**config.mk**
```make
export PLATFORM = ihp-sg13g2
export DESIGN_NAME = burst_mem
export DESIGN_NICKNAME = d
export VERILOG_FILES = /design/src/rtl/burst_mem.sv
export SDC_FILE = /design/constraint.sdc
export NUM_CORES = 1
export LEC_CHECK = 0
export CAP_MARGIN = 25
export CORE_AREA = 20 20 342 185
export DETAILED_ROUTE_END_ITERATION = 12
export DIE_AREA = 0 0 362 205
export DONT_BUFFER_PORTS = 1
export GPL_TIMING_DRIVEN = 1
export PLACE_DENSITY = 0.74
export RECOVER_POWER = 50
export SYNTH_ARGS = -nofsm -noshare
export SYNTH_HDL_FRONTEND = slang
export SYNTH_SLANG_ARGS = --single-unit
```
**constraint.sdc**
```tcl
create_clock -name clk -period 1.65 [get_ports clk]
set_input_delay 0.165 -clock clk [delete_from_list [all_inputs] [get_ports clk]]
set_output_delay 0.165 -clock clk [all_outputs]
set_load 0.1 [all_outputs]
```
**src/rtl/burst_mem.sv**
```systemverilog
// -----------------------------------------------------------------------------
// burst_mem
//   Single-port synchronous memory with burst access. A command on the req
//   channel carries the start address, the direction and the beat count minus
//   one. Write beats arrive on the wdata/wvalid/wready channel. Read beats leave
//   through a registered rdata/rvalid pair that honours rready backpressure.
//   After reset the whole array can optionally be zeroed one word per cycle.
//   Burst addresses wrap modulo DEPTH. done pulses for one cycle after the
//   final beat of every completed burst.
//
// Ports
//   clk, rst             clock, synchronous active-high reset
//   req_valid/req_ready  command handshake
//   req_write            1 = write burst, 0 = read burst
//   req_addr, req_len    start address, beats minus one
//   wdata/wvalid/wready  write beat channel
//   rdata/rvalid/rready  read beat channel (rdata, rvalid registered)
//   done                 one-cycle completion pulse
//   dbg_state            current FSM state (0 CLEAR, 1 IDLE, 2 WRITE, 3 READ)
//
// Handshake rule for every channel: a transfer happens at a rising clk edge
// where valid and ready are both 1. A producer holding valid=1 keeps its
// payload stable until that edge. ready may depend on state but never on the
// valid it is paired with.
// -----------------------------------------------------------------------------
module burst_mem #(
  parameter int DATA_WIDTH = 8,
  parameter int ADDR_WIDTH = 5,
  parameter int LEN_WIDTH  = 3,
  parameter bit INIT_CLEAR = 1'b1
) (
  input  logic                  clk,
  input  logic                  rst,
  input  logic                  req_valid,
  output logic                  req_ready,
  input  logic                  req_write,
  input  logic [ADDR_WIDTH-1:0] req_addr,
  input  logic [LEN_WIDTH-1:0]  req_len,
  input  logic [DATA_WIDTH-1:0] wdata,
  input  logic                  wvalid,
  output logic                  wready,
  output logic [DATA_WIDTH-1:0] rdata,
  output logic                  rvalid,
  input  logic                  rready,
  output logic                  done,
  output logic [1:0]            dbg_state
);

  localparam int DEPTH = 2 ** ADDR_WIDTH;
  localparam int CW    = LEN_WIDTH + 1;

  typedef enum logic [1:0] {
    ST_CLEAR = 2'd0,
    ST_IDLE  = 2'd1,
    ST_WRITE = 2'd2,
    ST_READ  = 2'd3
  } state_t;

  state_t                r_state;
  state_t                w_next_state;

  logic [DATA_WIDTH-1:0] r_mem [DEPTH];
  logic [ADDR_WIDTH-1:0] r_addr;
  logic [LEN_WIDTH-1:0]  r_len;
  // Counts accepted write beats or issued read beats; one bit wider than
  // r_len so a full 2**LEN_WIDTH burst never wraps it.
  logic [CW-1:0]         r_cnt;
  logic [DATA_WIDTH-1:0] r_rdata;
  logic                  r_rvalid;
  logic                  r_done;

  logic [CW-1:0]         w_beats;
  logic                  w_req_ready;
  logic                  w_wready;
  logic                  w_wr_beat;
  logic                  w_rd_issue;
  logic                  w_last_wr;
  logic                  w_last_rd;
  logic                  w_mem_we;
  logic [DATA_WIDTH-1:0] w_mem_wdata;

  assign w_beats   = CW'(r_len) + CW'(1);
  // r_cnt holds the beats already accepted, so the current beat is the last
  // one when r_cnt equals len.
  assign w_last_wr = (r_cnt == CW'(r_len));
  // All beats issued and the final one is handshaking now.
  assign w_last_rd = r_rvalid && rready && (r_cnt == w_beats);

  // State register
  always_ff @(posedge clk) begin
    if (rst) begin
      r_state <= INIT_CLEAR ? ST_CLEAR : ST_IDLE;
    end else begin
      r_state <= w_next_state;
    end
  end

  // Next-state logic
  always_comb begin
    w_next_state = r_state;
    case (r_state)
      ST_CLEAR: if (&r_addr) w_next_state = ST_IDLE;
      ST_IDLE:  if (req_valid) w_next_state = req_write ? ST_WRITE : ST_READ;
      ST_WRITE: if (wvalid && w_last_wr) w_next_state = ST_IDLE;
      ST_READ:  if (w_last_rd) w_next_state = ST_IDLE;
      default:  w_next_state = ST_IDLE;
    endcase
  end

  // Output / strobe logic. Everything is gated by rst so the handshakes are
  // closed while reset is held, whatever the state register still says.
  always_comb begin
    w_req_ready = 1'b0;
    w_wready    = 1'b0;
    w_rd_issue  = 1'b0;
    w_mem_we    = 1'b0;
    w_mem_wdata = wdata;
    if (!rst) begin
      case (r_state)
        ST_CLEAR: begin
          w_mem_we    = 1'b1;
          w_mem_wdata = '0;
        end
        ST_IDLE:  w_req_ready = 1'b1;
        ST_WRITE: begin
          w_wready = 1'b1;
          w_mem_we = wvalid;
        end
        ST_READ:  w_rd_issue = (!r_rvalid || rready) && (r_cnt < w_beats);
        default:  ;
      endcase
    end
  end

  assign w_wr_beat = w_wready && wvalid;

  // Array: no reset, so contents survive reset unless the CLEAR pass runs.
  always_ff @(posedge clk) begin
    if (w_mem_we) begin
      r_mem[r_addr] <= w_mem_wdata;
    end
  end

  // Address, beat counter and read output registers
  always_ff @(posedge clk) begin
    if (rst) begin
      r_addr   <= '0;
      r_len    <= '0;
      r_cnt    <= '0;
      r_rdata  <= '0;
      r_rvalid <= 1'b0;
      r_done   <= 1'b0;
    end else begin
      r_done <= 1'b0;
      case (r_state)
        ST_CLEAR: r_addr <= r_addr + 1'b1;  // wraps back to 0 on exit
        ST_IDLE: begin
          if (w_req_ready && req_valid) begin
            r_addr <= req_addr;
            r_len  <= req_len;
            r_cnt  <= '0;
          end
        end
        ST_WRITE: begin
          if (w_wr_beat) begin
            r_addr <= r_addr + 1'b1;
            r_cnt  <= r_cnt + 1'b1;
            if (w_last_wr) r_done <= 1'b1;
          end
        end
        ST_READ: begin
          if (w_rd_issue) begin
            r_rdata  <= r_mem[r_addr];
            r_rvalid <= 1'b1;
            r_addr   <= r_addr + 1'b1;
            r_cnt    <= r_cnt + 1'b1;
          end else if (rready) begin
            r_rvalid <= 1'b0;
          end
          if (w_last_rd) r_done <= 1'b1;
        end
        default: ;
      endcase
    end
  end

  assign req_ready = w_req_ready;
  assign wready    = w_wready;
  assign rdata     = r_rdata;
  assign rvalid    = r_rvalid;
  assign done      = r_done;
  assign dbg_state = r_state;

endmodule

```
# Yosys cells after proc, flatten, opt, wreduce, memory -nomap -nowiden
# Memories as Yosys holds them, arrays and structs flattened. A register that Yosys moved wholly into a read port is not among the register bits.
# Index checks and enable logic that the tools add are counted.
dict set report classes {
  n_eq_ne 12
  n_reduce_logical 18
  add_sub_neg 3
  magnitude_cmp 1
  muxes 32
}
# cell n
set op_table {}
lappend op_table {{$pmux W5 S4} 1}
lappend op_table {{$mux W8} 2}
lappend op_table {{$mux W1} 15}
lappend op_table {{$mux W5} 3}
lappend op_table {{$ne A2 B2 Y1 const B} 7}
lappend op_table {{$mux W4} 3}
lappend op_table {{$pmux W4 S3} 1}
lappend op_table {{$mux W2} 4}
lappend op_table {{$pmux W2 S4} 1}
lappend op_table {{$reduce_and A4 Y1} 2}
lappend op_table {{$logic_and A1 B1 Y1} 6}
lappend op_table {{$reduce_and A2 Y1} 3}
lappend op_table {{$add A5 B1 Y5 const B} 1}
lappend op_table {{$reduce_and A5 Y1} 1}
lappend op_table {{$add A3 B1 Y4 const B} 1}
lappend op_table {{$add A4 B1 Y4 const B} 1}
lappend op_table {{$eq A2 B2 Y1 const B} 2}
lappend op_table {{$eq A4 B3 Y1} 1}
lappend op_table {{$eq A4 B4 Y1} 1}
lappend op_table {{$lt A4 B4 Y1} 1}
lappend op_table {{$pmux W1 S2} 2}
lappend op_table {{$reduce_and A3 Y1} 1}
lappend op_table {{$reduce_bool A3 Y1} 1}
lappend op_table {{$eq A2 B1 Y1 const B} 1}
lappend op_table {{4 further kinds} 4}
dict set report totals {
  ram_bits 256
  output_inout_bits 14
  regBits 16
  input_bits 22
  memories 1
}
# memory words width read_ports rd_ports_with_merged_regs write_ports line
set mem_list {}
lappend mem_list {r_mem 32 8 1 1 1 62} ;# logic [DATA_WIDTH-1:0] r_mem [DEPTH];

# Depth between registers and ports, before layout
dict set report logic_depth {
  word_depth 7
  mapped_depth 11
  mapped_depth_nobuf 6
}

# Least setup slack after synthesis
# OpenSTA, ideal clock, no wires.
dict set report synth_path {
  path_type {register to output}
  from {reg r_state[0], in the netlist dbg_state[0]}
  to {out req_ready}
  required_time_ps 1485
  n_path_buf 1
  stages_incl_launch_ff 4
  arrival_time_ps 1457
  path_slack_ps 28
  cell_sequence {dfrbpq_1 buf_16 nand2_1 nor2_1}
}
dict set report synth_via {
  elab_chain_cells 3
}
# element line
set synth_rtl {}
lappend synth_rtl {{start: declaration} 59} ;# state_t r_state;
lappend synth_rtl {{start signal: assignment} 92} ;# r_state <= INIT_CLEAR ? ST_CLEAR : ST_IDLE;
lappend synth_rtl {{start signal: assignment} 94} ;# r_state <= w_next_state;
lappend synth_rtl {{$eq A2 B1 Y1} 119} ;# case (r_state)
lappend synth_rtl {{$mux W1} 119}
lappend synth_rtl {{$mux W1} 118} ;# if (!rst) begin
lappend synth_rtl {{end: declaration} 35} ;# output logic req_ready,
# No other way between the ends.

==> impl_metrics.json <==
{
  "status": "completed",
  "clkTransAtPathRegs_ns": 0.03,
  "end_kind": "flop",
  "synth_area_mm2": 0.0252,
  "diodes": 0,
  "reg2reg_slack_ns": 0.04,
  "power_density_mw_per_mm2": 576,
  "cts_tree": "done",
  "endpoint": "rdata[3]",
  "rsz0062_at_grt": "true",
  "drive_gt1_share_pct": 8.12,
  "fin_crit_ns": 1.61,
  "critPathMaxFanout": 8,
  "clock-sinks": 280,
  "syn_area_per_cell_um2": 19.8,
  "area_delta_synth_final_pct": 19.4,
  "viasPerCell": 6.24,
  "start_kind": "flop",
  "critPathKind": "flop to flop",
  "synth_comb_area_leader": "multiplexers",
  "relSlewSlack_pct": 75.8,
  "nNetsFinal": 1693,
  "clock_skew_ns": 0.00711,
  "ys_seq_area_share_pct": 54.5,
  "first_pass_iters": 4,
  "syn_inst": 1271,
  "synth-compound-area-share_pct": 6.30,
  "placedCellCount": 1617,
  "fanout_violations": 0,
  "tns_ns": 0,
  "vias": 10400,
  "synthSimpleGateAreaFrac_pct": 13.6,
  "synth-seq-cells": 280,
  "power.total_uw": 17300,
  "worstMarginPinSlew_ns": 0.606,
  "hold_class": "input port to flop",
  "multi_input_area_mm2": 0.0102,
  "taps": 0,
  "grt_pass1_vias": 10800,
  "fin_crit_sh_pct": 97.8,
  "finalHoldViolations": 0,
  "arrival_ns": 1.75,
  "n_fill_cell": 2508,
  "coreArea_mm2": 0.0511,
  "peakVddDrop_uv": 9460,
  "portBuffers": 0,
  "synth_flop_cell": "dfrbpq_1",
  "initial_core_util_pct": 49.3,
  "r2r-start": "r_addr[1]",
  "power.leakage_uw": 1.51,
  "drt-initial-drc-count": 649,
  "dieArea_mm2": 0.0742,
  "synth_cell_types": 32,
  "clock_latency_ns": 0.27,
  "synth_xor_area_share_pct": 0.115,
  "wl_per_cell_um": 32.9,
  "die_w_um": 362,
  "grt_pass1_wl_um": 81200,
  "finalWirelength_um": 55000,
  "antenna_found_initial": 0,
  "worstPathRequired_ns": 1.79,
  "cts_inserted_buffers": 44,
  "r2r_end": "rdata[3]",
  "die_height_um": 205,
  "drv_cap": 0,
  "setup_viol": 0,
  "worstRegToRegCells": 8,
  "place.detailed.hpwl_um": 42600,
  "place_congestion": 0.525,
  "ant_nets": 0,
  "cp-startpoint": "r_addr[1]",
  "grt_max_degree": 17,
  "ys_warn_count": 1,
  "grt.overflow.total": 0,
  "num_io_pins": 36,
  "rows": 42,
  "drcViolationCount": 0,
  "stdcell_count": 1674,
  "grt_usage_pct": 9.55,
  "seqCellArea_mm2": 0.0137,
  "max_freq_mhz": 620,
  "slew_viol_final": 0,
  "cts_htree_levels": 3,
  "cts.path.max_buffers": 3,
  "cts-root-buf": "buf_16",
  "yosys-mux-area-fraction_pct": 20.3
}
[kinds of logic (layout without fill, tap and decap cells)]
family / after synthesis / count (layout)
other cells: 1 / 280
mux: 282 / 282
simple gates: 396 / 396
xor+xnor: 2 / 2
buf+inv: 141 / 265
flops: 280 / 280
compound gates: 169 / 169
[how the worst min path moves through the flow]
stage           startpoint  cells after the start  slack, ns            to
6_report       req_addr[0]                      2       0.08     r_addr[0]
2_1_floorplan    req_write                      1       0.25  dbg_state[0]
3_3_place_gp           rst                      1       0.23  dbg_state[1]
3_5_place_dp           rst                      1       0.23      r_len[1]
4_1_cts        req_addr[0]                      2       0.04     r_addr[0]
5_1_grt        req_addr[0]                      2       0.05     r_addr[0]
[layout by cell type (no fill, tap or decap), types with 11 or more instances in the layout]
cell	Yosys	final
dfrbpq_1	280	280
buf_2	56	39
inv_1	10	11
o21ai_1	124	124
a21oi_1	29	29
buf_4	10	21
buf_16	1	49
tiehi	1	280
nand2_2	12	12
nand4_1	30	30
nand2_1	140	140
and2_1	13	13
mux2_1	282	281
nor2b_1	16	16
buf_1	58	135
nand3_1	119	119
nor2_1	28	28
[synthesized netlist by cell type, types with 2 or more instances]
cell type | n | share of area [%]
mux2_1 | 282 | 20
dfrbpq_1 | 280 | 54
nand2_1 | 140 | 4.0
o21ai_1 | 124 | 4.5
nand3_1 | 119 | 4.3
buf_1 | 58 | 1.7
buf_2 | 56 | 2.0
nand4_1 | 30 | 1.3
a21oi_1 | 29 | 1.0
nor2_1 | 28 | 0.81
nor2b_1 | 16 | 0.58
and2_1 | 13 | 0.47
nand2_2 | 12 | 0.52
buf_4 | 10 | 0.58
inv_1 | 10 | 0.22
nand2b_1 | 9 | 0.32
nor4_1 | 9 | 0.39
a22oi_1 | 8 | 0.34
nor3_1 | 6 | 0.22
a221oi_1 | 5 | 0.29
buf_8 | 5 | 0.47
or2_1 | 4 | 0.14
a21o_1 | 3 | 0.15
and4_1 | 3 | 0.17
nor2_2 | 3 | 0.13
nor3_2 | 2 | 0.13
xnor2_1 | 2 | 0.12
[metal layers]
metal	GRT usage, %	vias up	wire (µm)	part of all wire, %
Metal1	-	5212	-	-
Metal4	0.104	14	1650	3.0
Metal5	0.0912	-	245	0.45
Metal3	16.7	318	26500	48
Metal2	21.8	4895	26700	48
[where the power goes]
| group | switching [µW] | total [µW] | internal [µW] |
|---|---|---|---|
| Clock | 2090 | 6410 | 4320 |
| Combinational | 616 | 1060 | 447 |
| Sequential | 150 | 9840 | 9690 |
| Total | 2860 | 17300 | 14500 |
[through the flow]
stage / instance area, µm² / setup slack (ns) / hold slack (ns) / utilization [%]
after floorplan: 27200 / 0.0281 / 0.252 / -
after global placement: 27700 / 0.0111 / 0.230 / 54.2
after detailed placement: 27700 / -0.00671 / 0.229 / 54.2
after CTS: 30000 / 0.0393 / 0.0368 / 58.8
after global routing: 30100 / -0.000826 / 0.0460 / 58.9
final: 30100 / 0.0366 / 0.0769 / 58.9
[sequential cells by signal, indices dropped and copies added, names as in the netlist]
name / flops
r_mem: 256
done: 1
r_cnt: 4
rvalid: 1
r_len: 3
dbg_state: 2
r_addr: 5
rdata: 8
[critical path: stages, from the launching register on]
cell,delay [ns]
dfrbpq_1,0.22
buf_8,0.13
buf_2,0.14
buf_1,0.15
mux2_1,0.19
a22oi_1,0.15
nand3_1,0.20
nor4_1,0.19
a21oi_1,0.10
[final cells by class]
cell class,instances,area share [%]
sequential,280,45.6
multi-input combinational,849,33.9
clock buffer,49,7.39
tie,280,6.76
timing repair buffer,205,6.11
inverter,11,0.199
[what timing repair did]
| action | in CTS | in global routing |
|---|---|---|
| hold buffers | 5 | 0 |
| endpoints found under the hold margin | 16 | 0 |
| pin swaps | 0 | 4 |
| setup buffers | 0 | 1 |
| endpoints found under the setup margin | 3 | 31 |
| resized for setup | 2 | 13 |
Note: power is estimated with default switching activity, not from simulation.
